`src/rtl/arbiter_porownania.sv`:
```
// Two-requester arbiter sharing one signed "A > ~B" comparator; IDLE -> EXEC -> DONE per operation.
// Define ARB_ROUND_ROBIN_EN for round-robin tie-breaking; otherwise requester 0 has fixed priority.
module arbiter_porownania #(
  parameter int BITS     = 32,
  parameter int CNT_BITS = 16
) (
  input  logic                i_clk,
  input  logic                i_rst,
  input  logic                i_req0,
  input  logic [BITS-1:0]     i_arg_A0,
  input  logic [BITS-1:0]     i_arg_B0,
  input  logic                i_req1,
  input  logic [BITS-1:0]     i_arg_A1,
  input  logic [BITS-1:0]     i_arg_B1,
  output logic                o_gnt0,
  output logic                o_gnt1,
  output logic                o_done0,
  output logic                o_done1,
  output logic                o_result,
  output logic                o_busy,
  output logic [CNT_BITS-1:0] o_ops_cnt
);

  typedef enum logic [1:0] {IDLE, EXEC, DONE} state_t;

  state_t                   state_q, state_d;
  logic signed [BITS-1:0]   a_q, a_d;
  logic signed [BITS-1:0]   b_q, b_d;
  logic                     gnt0_q, gnt0_d, gnt1_q, gnt1_d;
  logic                     done0_q, done0_d, done1_q, done1_d;
  logic                     result_q, result_d;
  logic                     busy_q, busy_d;
  logic [CNT_BITS-1:0]      cnt_q, cnt_d;
  logic                     win_q, win_d;
  logic                     pick1;

`ifdef ARB_ROUND_ROBIN_EN
  logic                     last_q, last_d;

  // On a tie the requester that was not granted last time wins.
  assign pick1 = i_req1 & (~i_req0 | ~last_q);
`else
  assign pick1 = i_req1 & ~i_req0;
`endif

  always_ff @(posedge i_clk or posedge i_rst) begin
    if (i_rst) begin
      state_q  <= IDLE;
      a_q      <= '0;
      b_q      <= '0;
      gnt0_q   <= 1'b0;
      gnt1_q   <= 1'b0;
      done0_q  <= 1'b0;
      done1_q  <= 1'b0;
      result_q <= 1'b0;
      busy_q   <= 1'b0;
      cnt_q    <= '0;
      win_q    <= 1'b0;
`ifdef ARB_ROUND_ROBIN_EN
      last_q   <= 1'b1;
`endif
    end else begin
      state_q  <= state_d;
      a_q      <= a_d;
      b_q      <= b_d;
      gnt0_q   <= gnt0_d;
      gnt1_q   <= gnt1_d;
      done0_q  <= done0_d;
      done1_q  <= done1_d;
      result_q <= result_d;
      busy_q   <= busy_d;
      cnt_q    <= cnt_d;
      win_q    <= win_d;
`ifdef ARB_ROUND_ROBIN_EN
      last_q   <= last_d;
`endif
    end
  end

  always_comb begin
    state_d  = state_q;
    a_d      = a_q;
    b_d      = b_q;
    gnt0_d   = 1'b0;
    gnt1_d   = 1'b0;
    done0_d  = 1'b0;
    done1_d  = 1'b0;
    result_d = result_q;
    cnt_d    = cnt_q;
    win_d    = win_q;
`ifdef ARB_ROUND_ROBIN_EN
    last_d   = last_q;
`endif
    case (state_q)
      IDLE: begin
        if (i_req0 || i_req1) begin
          win_d   = pick1;
          a_d     = pick1 ? i_arg_A1 : i_arg_A0;
          b_d     = pick1 ? i_arg_B1 : i_arg_B0;
          gnt0_d  = ~pick1;
          gnt1_d  = pick1;
`ifdef ARB_ROUND_ROBIN_EN
          last_d  = pick1;
`endif
          state_d = EXEC;
        end
      end
      EXEC: begin
        // Both operands are signed, so this is a full-width signed compare.
        result_d = (a_q > ~b_q);
        done0_d  = ~win_q;
        done1_d  = win_q;
        cnt_d    = cnt_q + 1'b1;
        state_d  = DONE;
      end
      DONE: begin
        state_d = IDLE;
      end
      default: begin
        state_d = IDLE;
      end
    endcase
    busy_d = (state_d != IDLE);
  end

  assign o_gnt0    = gnt0_q;
  assign o_gnt1    = gnt1_q;
  assign o_done0   = done0_q;
  assign o_done1   = done1_q;
  assign o_result  = result_q;
  assign o_busy    = busy_q;
  assign o_ops_cnt = cnt_q;

endmodule

```
`config.mk`:
```
export PLATFORM = asap7
export DESIGN_NAME = arbiter_porownania
export DESIGN_NICKNAME = d
export VERILOG_FILES = /design/src/rtl/arbiter_porownania.sv
export SDC_FILE = /design/constraint.sdc
export NUM_CORES = 1
export LEC_CHECK = 0
export ABC_AREA = 1
export BUFFER_PORTS_ARGS = -buffer_cell BUFx2_ASAP7_75t_R
export CAP_MARGIN = 30
export CORE_UTILIZATION = 39
export CORNER = TC
export DETAILED_ROUTE_END_ITERATION = 10
export HOLD_SLACK_MARGIN = 5.0
export SYNTH_ARGS = -nofsm -noshare
export SYNTH_HDL_FRONTEND = slang
export SYNTH_SLANG_ARGS = --single-unit
```
`constraint.sdc`:
```
# times in ps, capacitances in fF
create_clock -name i_clk -period 244 [get_ports i_clk]
set_clock_uncertainty 5 [all_clocks]
set_input_delay 24.4 -clock i_clk [delete_from_list [all_inputs] [get_ports i_clk]]
set_output_delay 24.4 -clock i_clk [all_outputs]
set_load 2 [all_outputs]
```
Word-level counts from Yosys, hierarchy flattened. Index checks and enable logic that the tools add are counted.

Add/subtract/negate cells: 1. Muxes and demuxes: 10. Equality and inequality tests: 1. Reduce and logical (&&, ||, !) cells: 4. Bitwise operators: 5. $lt $le $gt $ge: 1.

Operators with widths (number): two-way mux 32 bit (2); greater-than comparator 32 bit (1); NOT 32 bit (1); adder 16 x 1 -> 16 bit (second input constant) (1); two-way mux 1 bit (6); one-hot mux 2 bit (2 select lines) (1); NOT 1 bit (3); equality test 2 x 1 -> 1 bit (second input constant) (1); zero test 2 bit (1); two-way mux 2 bit (1); AND reduction 2 bit (1); nonzero test 2 bit (1); AND 1 bit (1); logical OR 1 bit (1).

Bits in registers: 89. Input port bits: 132. Logic and storage cells: 33.

Depth between registers and ports, before layout. Gate-level depths: netlist of the first run.

Depth in word-level cells: 5. Gate-level depth with buffers: 9.

Worst setup path after synthesis of the first run. Ideal clock, no wire load.

Kind: register to register. Start: register state_q[1]. End: register cnt_q[12] (netlist: o_ops_cnt[12]). Period minus slack after synthesis: 271.7 ps. Setup slack: -27.7 ps. Cell stages (with the launch flop): 8. Arrival: 247.8 ps. Library setup time: 18.9 ps. Cells stage by stage: DFFASRHQNx1 INVx4 NOR3x2 NAND3x2 NOR3x2 NAND3x2 NOR2x2 XOR2x2.

Word-level cells in the longest chain between the ends: 1.

Ends and longest elaborated chain: start: declaration (RTL line 26) `state_t state_q, state_d;`; start signal: assignment (RTL line 63) `state_q <= state_d;`; equality test 2 x 1 -> 1 bit (RTL line 94) `case (state_q)`; end signal: assignment (RTL line 72) `cnt_q <= cnt_d;`; end: declaration (RTL line 33) `logic [CNT_BITS-1:0] cnt_q, cnt_d;`.

No other way between the ends. A chain may end at the register's enable or synchronous reset.

Worst setup path in the final report of the first run.
Start: register state_q[1]. End: register a_q[21].

Word-level cells in the longest chain between the ends: 2.

Ends and longest elaborated chain: zero test 2 bit (RTL line 94); AND reduction 2 bit (no source line); end signal: assignment (RTL line 49) `a_q <= '0;`; end signal: assignment (RTL line 64) `a_q <= a_d;`; end: declaration (RTL line 27) `logic signed [BITS-1:0] a_q, a_d;`.

No other way between the ends.

==> impl_metrics.yaml, run 1 <==
cells_and_area:
  num_antenna_cells: 0
  final_common_cell: "BUFx2"
  final_cell_mix: "289 x BUFx2, 132 x AO21x1, 89 x DFFASRHQNx1, 89 x TIEHIx1, 70 x AND3x1"
  finish.utilization: 0.572
  stdcell_count: 1148
  fin_area_um2: 118
  syn2layout_area_growth_pct: 44.7
  layout-drive-gt1-share: 0.467
  fin_nets: 1169
  nFillCells: 1101
synthesis:
  netlist_area_um2: 81.5
  ys_seq_elements: 89
  synth_warnings: 1
  postSynthCellCount: 609
  ys_seq_area_frac: 0.414
  syn_avg_cell_area_um2: 0.134
  yosysUniqueCellTypes: 29
timing:
  maxSlewHeadroom: 0.672
  max_freq_ghz: 3.74
  period_minus_slack_ps: 267
  setup_viol: 70
  rsz0062_at_grt: "yes"
  slew_viol_final: 0
  tightest_slew_ps: 105
  min_period_over_period: 1.10
  final.setup.worst_slack_ps: -23.3
  hold_viol: 0
pwr:
  p_per_area_nw_per_um2: 23000
  peakVddDrop_v: 0.00614
  leakage_nw: 87.6
flow_run:
  max_cap_viol_count: 0
placed_design:
  gp_congestion: 0.538
  hpwlAfterDp_um: 1350
  portBuffers: 153
  placed_cell_area_um2: 103
  dp.cells: 978
worst_setup_path:
  rr_worst_depth: 7
  crit_chain: "BUFx3 > AND2x2 > NAND2x2 > BUFx6f > BUFx12f > AND2x2 > AO21x1"
  crit_required_ps: 288
  cp-start-kind: "flip-flop"
  critPathKind: "reg -> reg"
  critPathSlowestCell: "DFFASRHQNx1"
  crit_end: "a_q[21]"
  cpPeakStageDelay_ps: 79
  cp.arrival_ps: 311
  path_common_cell: "AND2x2"
  r2r_start: "state_q[1]"
  end_kind: "flip-flop"
  r2r_slack_ps: -23
  path_max_fanout: 16
  r2r_end: "a_q[21]"
  cp-startpoint: "state_q[1]"
detailed_routing:
  wl_um: 1900
  wl_per_cell_um: 1.65
  firstDrtPassIters: 4
  drc: 0
  num_vias: 6755
  ant_nets: 0
  drt_iter0_markers: 104
  vias_per_cell: 5.88
clock_tree:
  clockBufferDepth: 2
  numClockSinks: 89
  cts_buffers: 9
  cts.clk_slew.worst_paths_ps: 26
  cts_tree: "done"
  root_buffer: "BUFx4"
  h-tree-depth: 3
  clkLatencyLatePin_ps: 66
grt:
  track_usage: 0.0869
  first_global_vias: 6716
  grt_max_degree: 53
  grt_pass1_wl_um: 3030
  gr-total-overflow: 0
run_status:
  outcome: "finished, violations left"
  violations: "negative setup slack"
floorplan:
  fp.coreArea_um2: 206
  die_h_um: 16.5
  start_util: 0.395
  dieWidth_um: 16.5
  ioPinCount: 154
  die-area_um2: 271
  core.rowCount: 53
worst_hold_path:
  hp-class: "in -> reg"
  min-delay-start: "i_arg_A1[27]"
==> area by class of cell <==
cell class	instances	area [um2]	area share
Clock inverter	3	0.248	0.00210
Multi-Input combinational cell	416	42.7	0.362
Tie cell	89	3.89	0.0330
Timing Repair inverter	1	0.102	0.000865
Tap cell	106	3.09	0.0262
Timing Repair Buffer	362	29.4	0.249
Sequential cell	89	33.7	0.286
Inverter	69	3.21	0.0272
Clock buffer	13	1.57	0.0134
==> synth_stat cells <==
master,instances,area (um2)
AO21x1,132,11.5
DFFASRHQNx1,89,33.7
AND3x1,70,6.12
INVx1,64,2.80
NOR2x1,56,4.90
NAND2x1,36,3.15
AND2x2,35,3.06
BUFx2,32,2.33
XOR2x2,24,3.85
XNOR2x2,16,2.57
MAJx2,13,1.71
OAI21x1,10,1.17
AOI21x1,8,0.933
INVx2,4,0.233
NOR3x2,4,1.17
NAND3x2,2,0.583
OA21x2,2,0.204
AOI22x1,1,0.146
BUFx3,1,0.0875
BUFx4f,1,0.117
INVx4,1,0.0875
NAND2x2,1,0.146
NOR2x2,1,0.146
NOR3x1,1,0.160
OAI22x1,1,0.146
OR2x2,1,0.0875
OR3x1,1,0.0875
TIEHIx1,1,0.0437
XOR2x1,1,0.175
==> critical path: cells and delay by family (launching register included) <==
family,cells,cell delay (ps)
flip-flops,1,79
AND/OR/NAND/NOR,3,73
buffers and inverters,3,72
AO/OA/AOI/OAI,1,15
==> registers in the layout, indices dropped and copies added (netlist names) <==
register / count
win_q: 1
state_q: 2
o_done1: 1
o_gnt0: 1
o_ops_cnt: 16
a_q: 32
o_gnt1: 1
b_q: 32
o_busy: 1
o_result: 1
o_done0: 1
==> report_power, final <==
| part | switching, mW | total [mW] | internal (mW) |
|---|---|---|---|
| logic | 0.721 | 1.64 | 0.921 |
| clock network | 0.148 | 0.272 | 0.124 |
| registers | 0.141 | 0.801 | 0.660 |
==> worst min path at each step <==
stage,end,cells after the start,slack [ps]
floorplan,o_gnt0,1,22
global route,a_q[29],4,5
CTS,a_q[10],4,5
detailed placement,o_gnt0,2,47
finish,a_q[27],4,8
global placement,o_gnt0,2,46
==> cell families (layout without fill, tap and decap cells) <==
logic type | Yosys count | count (layout) | share of synthesized area
xor gates and xnor gates | 41 | 41 | 0.0809
DFF | 89 | 89 | 0.414
and+or+nand+nor | 208 | 208 | 0.241
AOI/OAI and AO/OA | 154 | 154 | 0.174
buffers and inverters | 103 | 448 | 0.0694
other | 1 | 89 | 0.000537
adders and majority gates | 13 | 13 | 0.0209
==> what timing repair did <==
action	CTS	global route
endpoints found under the setup margin	69	71
pin swaps	3	7
setup buffers	3	6
resized for setup	24	20
endpoints found under the hold margin	155	15
hold buffers	122	13
cloned	8	2
==> per-layer routing <==
metal	wire, um	global-route usage	part of all wire	vias up
M7	0	0	0	-
M5	87	0.0290	0.046	0
M1	-	-	-	2733
M2	699	0.188	0.37	3581
M6	0	0	0	0
M4	175	0.0294	0.092	88
M3	936	0.179	0.49	353
==> per-stage QoR <==
| step | setup WS, ps | power (mW) | hold slack, ps | TNS [ps] |
|---|---|---|---|---|
| 6_report | -23.3 | 2.72 | 7.69 | -1232 |
| 5_1_grt | -32.9 | 2.82 | 5.13 | -1733 |
| 4_1_cts | -19.7 | 2.64 | 5.00 | -831 |
| 3_5_place_dp | -13.1 | 2.22 | 46.5 | -256 |
| 3_3_place_gp | -10.1 | 2.20 | 46.3 | -107 |
| 2_1_floorplan | -27.7 | 1.93 | 22.4 | -95.2 |
Power figures use the tool's default switching activity.
==> run 2: changes to the inputs <==
--- a/config.mk
+++ b/config.mk
@@ -8,10 +8,12 @@
 export ABC_AREA = 1
 export BUFFER_PORTS_ARGS = -buffer_cell BUFx2_ASAP7_75t_R
 export CAP_MARGIN = 30
-export CORE_UTILIZATION = 39
+export CORE_UTILIZATION = 50
 export CORNER = TC
+export CTS_CLUSTER_DIAMETER = 15
 export DETAILED_ROUTE_END_ITERATION = 10
 export HOLD_SLACK_MARGIN = 5.0
+export PLACE_DENSITY = 0.79
 export SYNTH_ARGS = -nofsm -noshare
 export SYNTH_HDL_FRONTEND = slang
 export SYNTH_SLANG_ARGS = --single-unit
==> run 2 against run 1 <==
The run still ends with negative setup slack unresolved. Global-route usage is 2.0 points higher. Fmax is 4.4% higher. Clock power is 3% higher. Power is 2.3% lower. Cell count is 2.1% lower. First-iteration DRC count is 55% higher. Combinational power is 4% lower. Setup slack better by 11 ps. Largest power group unchanged.
==> impl_metrics.yaml, run 2 (synthesized netlist as in run 1, its figures left out) <==
run_status:
  outcome: "finished, violations left"
  violations: "negative setup slack"
timing:
  tightest_slew_ps: 175
  setup_viol: 68
  slew_viol_final: 0
  rsz0062_at_grt: "yes"
  final.setup.worst_slack_ps: -12.0
  max_freq_ghz: 3.91
  maxSlewHeadroom: 0.452
  period_minus_slack_ps: 256
  hold_viol: 0
  min_period_over_period: 1.05
worst_setup_path:
  r2r_start: "state_q[1]"
  r2r_end: "a_q[13]"
  cpPeakStageDelay_ps: 75
  cp.arrival_ps: 300
  path_max_fanout: 32
  r2r_slack_ps: -12
  rr_worst_depth: 6
  critPathKind: "reg -> reg"
  cp-start-kind: "flip-flop"
  path_common_cell: "AND2x2"
  crit_end: "a_q[13]"
  end_kind: "flip-flop"
  critPathSlowestCell: "DFFASRHQNx1"
  cp-startpoint: "state_q[1]"
  crit_chain: "BUFx3 > AND2x2 > NAND2x2 > BUFx10 > AND2x2 > AO21x1"
  crit_required_ps: 288
detailed_routing:
  dr_wl_m3_um: 964
  firstDrtPassIters: 4
  drc: 0
  drt_iter0_markers: 161
  wl_per_cell_um: 1.68
  ant_nets: 0
  wl_um: 1890
  wl_m4_um: 228
  num_vias: 6842
  vias_per_cell: 6.09
  wl_m2_um: 607
floorplan:
  ioPinCount: 154
  core.rowCount: 46
  fp.coreArea_um2: 158
  die-area_um2: 218
  die_h_um: 14.8
  start_util: 0.517
  dieWidth_um: 14.8
clock_tree:
  h-tree-depth: 3
  clkLatencyLatePin_ps: 66
  clockBufferDepth: 2
  root_buffer: "BUFx4"
  numClockSinks: 89
  cts_buffers: 9
  cts.clk_slew.worst_paths_ps: 26
  cts_tree: "done"
pwr:
  seq_power_share: 0.302
  p_per_area_nw_per_um2: 22900
  power_frac_comb: 0.592
  p_clk_frac: 0.105
  peakVddDrop_v: 0.00632
  switching_share: 0.376
  power_switching_uw: 999
  p_int_mw: 1.66
  leakage_nw: 84.9
cells_and_area:
  syn2layout_area_growth_pct: 42.2
  layout-drive-gt1-share: 0.466
  finish.utilization: 0.735
  stdcell_count: 1124
  final_common_cell: "BUFx2"
  num_antenna_cells: 0
  final_cell_mix: "285 x BUFx2, 132 x AO21x1, 89 x DFFASRHQNx1, 89 x TIEHIx1, 69 x AND3x1"
  fin_nets: 1159
grt:
  first_global_vias: 6721
  track_usage: 0.107
  grt_max_degree: 65
  gr-total-overflow: 0
  grt_pass1_wl_um: 3000
worst_hold_path:
  hp-class: "in -> reg"
flow_run:
  max_cap_viol_count: 0
placed_design:
  portBuffers: 153
  dp.cells: 962
  hpwlAfterDp_um: 1320
  gp_congestion: 0.546
-- run 2: through the flow --
step	worst slack (ps)	TNS [ps]	hold slack [ps]	total power [mW]	instance area (um2)
global placement	-8.26	-15.9	41.0	2.19	102
finish	-12.0	-570	9.00	2.65	116
CTS	-14.2	-285	5.13	2.59	114
detailed placement	-15.9	-43.5	40.5	2.22	102
floorplan	-27.7	-95.2	22.4	1.93	85.5
global route	-20.8	-921	5.05	2.75	116
-- run 2: what timing repair did --
item	in CTS	in global routing
hold endpoints to repair	90	7
pin swaps	7	11
resized for setup	8	9
setup buffers	3	5
endpoints found under the setup margin	16	71
cloned	3	3
hold buffers	125	7
-- run 2: power by group through the flow --
| stage | sequential (mW) | clock [mW] | combinational, mW |
|---|---|---|---|
| after CTS | 0.803 | 0.281 | 1.51 |
| after detailed placement | 0.817 | 0 | 1.41 |
| after floorplan | 0.845 | 0 | 1.08 |
| after global routing | 0.814 | 0.292 | 1.64 |
| final | 0.803 | 0.279 | 1.57 |
| after global placement | 0.809 | 0 | 1.38 |
-- run 2: critical path, delay by kind of cell (launching register included) --
kind | cells | cell delay, ps
and+or+nand+nor | 3 | 73
AOI/OAI and AO/OA | 1 | 16
buffers and inverters | 2 | 63
DFF | 1 | 75
-- run 2: routing by layer --
metal,vias to the layer above,track usage,part of all wire
M6,0,0,0
M5,0,0.0411,0.045
M7,-,0,0
M4,88,0.0386,0.12
M1,2713,-,-
M2,3581,0.219,0.32
M3,460,0.224,0.51
-- run 2: worst min-delay path by stage --
stage,cells after the start,endpoint,slack [ps],start
after floorplan,1,o_gnt0,22,i_req0
after CTS,4,a_q[0],5,i_arg_A1[0]
after global placement,2,b_q[26],41,i_rst
after global routing,4,a_q[1],5,i_arg_A1[1]
final,4,a_q[30],9,i_arg_A1[30]
after detailed placement,2,b_q[26],41,i_rst
-- run 2: final cells by class --
class | count | area, um2
clock buffer | 13 | 1.68
clock inverter | 3 | 0.233
fill | 749 | 41.7
inverter | 69 | 3.22
multi-input combinational | 416 | 42.5
sequential | 89 | 33.7
tap | 92 | 2.68
tie | 89 | 3.89
timing repair buffer | 352 | 27.9
timing repair inverter | 1 | 0.0583
==> run 3: changes to the inputs <==
--- a/config.mk
+++ b/config.mk
@@ -6,14 +6,14 @@
 export NUM_CORES = 1
 export LEC_CHECK = 0
 export ABC_AREA = 1
-export BUFFER_PORTS_ARGS = -buffer_cell BUFx2_ASAP7_75t_R
 export CAP_MARGIN = 30
-export CORE_UTILIZATION = 50
+export CORE_UTILIZATION = 55
 export CORNER = TC
 export CTS_CLUSTER_DIAMETER = 15
 export DETAILED_ROUTE_END_ITERATION = 10
+export DONT_BUFFER_PORTS = 1
 export HOLD_SLACK_MARGIN = 5.0
-export PLACE_DENSITY = 0.79
+export PLACE_DENSITY = 0.76
 export SYNTH_ARGS = -nofsm -noshare
 export SYNTH_HDL_FRONTEND = slang
 export SYNTH_SLANG_ARGS = --single-unit
==> run 3 against run 2 <==
The flow still finishes with violations (negative setup slack). Non-clock buffer count down 66. Sequential cell count unchanged. Core utilization up 4.1 points. Via count down 0.31%. Power up 1.5%. Worst hold slack worse by 1.8 ps. Largest power group unchanged.
==> impl_metrics.yaml, run 3 (synthesized netlist as in run 1, its figures left out) <==
pwr:
  leakage_nw: 80.9
  peakVddDrop_v: 0.00841
  totalPowerFinal_mw: 2.69
  p_per_area_nw_per_um2: 24200
clock_tree:
  clkLatencyLatePin_ps: 65
  clockBufferDepth: 2
  h-tree-depth: 3
  cts.clk_slew.worst_paths_ps: 25
  root_buffer: "BUFx4"
  cts_buffers: 9
  numClockSinks: 89
  cts_tree: "done"
grt:
  gr-total-overflow: 0
  track_usage: 0.110
  grt_pass1_wl_um: 2830
  grt_max_degree: 66
  first_global_vias: 6402
detailed_routing:
  firstDrtPassIters: 4
  wl_m2_um: 589
  dr_wl_m3_um: 993
  wl_um: 1970
  ant_nets: 0
  drc: 0
  drt_iter0_markers: 151
  wl_m4_um: 241
  wl_per_cell_um: 1.87
  num_vias: 6821
  vias_per_cell: 6.47
worst_setup_path:
  path_max_fanout: 16
  cp-start-kind: "flip-flop"
  crit_required_ps: 288
  cp.arrival_ps: 307
  end_kind: "flip-flop"
  critPathKind: "reg -> reg"
timing:
  period_minus_slack_ps: 263
  rsz0062_at_grt: "yes"
  tightest_slew_ps: 295
  maxSlewHeadroom: 0.0779
  min_period_over_period: 1.08
  finalSetupTns_ps: -638
  max_freq_ghz: 3.80
  hold_viol: 0
  final.setup.worst_slack_ps: -19.0
  setup_viol: 63
  slew_viol_final: 0
cells_and_area:
  final_cell_mix: "212 x BUFx2, 132 x AO21x1, 89 x DFFASRHQNx1, 89 x TIEHIx1, 69 x AND3x1"
  regArea_um2: 33.7
  nFillCells: 639
  final_common_cell: "BUFx2"
  multi_input_area_um2: 42.5
  layout-drive-gt1-share: 0.431
  syn2layout_area_growth_pct: 36.9
  fin_nets: 1093
  fin_area_um2: 112
  num_antenna_cells: 0
placed_design:
  gp_congestion: 0.579
  portBuffers: 0
  hpwlAfterDp_um: 1200
  placed_cell_area_um2: 91.2
floorplan:
  die-area_um2: 201
  start_util: 0.567
  dieWidth_um: 14.2
  core.rowCount: 44
  ioPinCount: 154
  fp.coreArea_um2: 144
  die_h_um: 14.2
flow_run:
  max_cap_viol_count: 0
run_status:
  outcome: "finished, violations left"
  violations: "negative setup slack"
worst_hold_path:
  hp-class: "in -> reg"
run 3: cell count changes in the layout (fill, tap and decap cells not counted), moves of 2 or more:
cell / change
INVx3: -2
BUFx4f: +5
INVx2: -2
BUFx4: -2
BUFx2: -73
BUFx6f: +2
BUFx3: +4
run 3: power breakdown:
part	switching, mW	internal, mW
combinational	0.725	0.874
clock	0.141	0.153
sequential	0.142	0.660
run 3: worst paths after layout:
check | slack, ps | startpoint | cells after the start | endpoint
setup / recovery | -19 | state_q[1] | 7 | a_q[9]
hold / removal | 7 | i_arg_B0[21] | 4 | b_q[21]
setup reg to reg | -19 | state_q[1] | 7 | a_q[9]
hold reg to reg | 54 | o_ops_cnt[14] | 1 | o_ops_cnt[14]
max in group asynchronous | 173 | i_rst | 5 | b_q[29]
min in group asynchronous | 15 | i_rst | 5 | state_q[0]
run 3: area by class of cell:
| cell class | count | share of cell area |
|---|---|---|
| well taps | 88 | 0.0230 |
| repair inverters | 1 | 0.000915 |
| inverters | 69 | 0.0288 |
| clock buffers | 16 | 0.0182 |
| repair buffers | 286 | 0.211 |
| multi-input cells | 416 | 0.381 |
| flip-flops and latches | 89 | 0.302 |
| tie cells | 89 | 0.0349 |
run 3: repair_timing:
action | in CTS | in global routing
hold buffers | 167 | 43
endpoints found under the setup margin | 23 | 72
hold endpoints to repair | 156 | 43
gates resized for setup | 6 | 25
pin swaps | 2 | 17
setup buffers | 3 | 5
gates cloned | 0 | 10
run 3: per-layer routing:
metal	GRT usage	part of all wire	up-vias
M1	-	-	2581
M2	0.224	0.30	3544
M3	0.227	0.50	563
M4	0.0352	0.12	129
M5	0.0509	0.071	2
M6	0.000327	0	2
M7	0.00174	0.0015	-
run 3: worst max-delay path, stage by stage (launching register included):
cell and delay (ps):
DFFASRHQNx1 75, BUFx3 28, AND2x2 24, NAND2x2 24, BUFx3 27, BUFx12f 19
AND2x2 23, AO21x1 16
run 3: stage by stage:
| stage | std cells | setup WS (ps) | util | hold WS (ps) |
|---|---|---|---|---|
| 6_report | 1054 | -19.0 | 0.776 | 7.18 |
| 4_1_cts | 996 | -14.3 | 0.737 | 2.79 |
| 3_5_place_dp | 810 | -17.0 | 0.634 | 18.7 |
| 2_1_floorplan | 697 | -27.7 | - | 22.4 |
| 5_1_grt | 1054 | -26.1 | 0.776 | 4.99 |
| 3_3_place_gp | 810 | -12.6 | 0.634 | 18.3 |
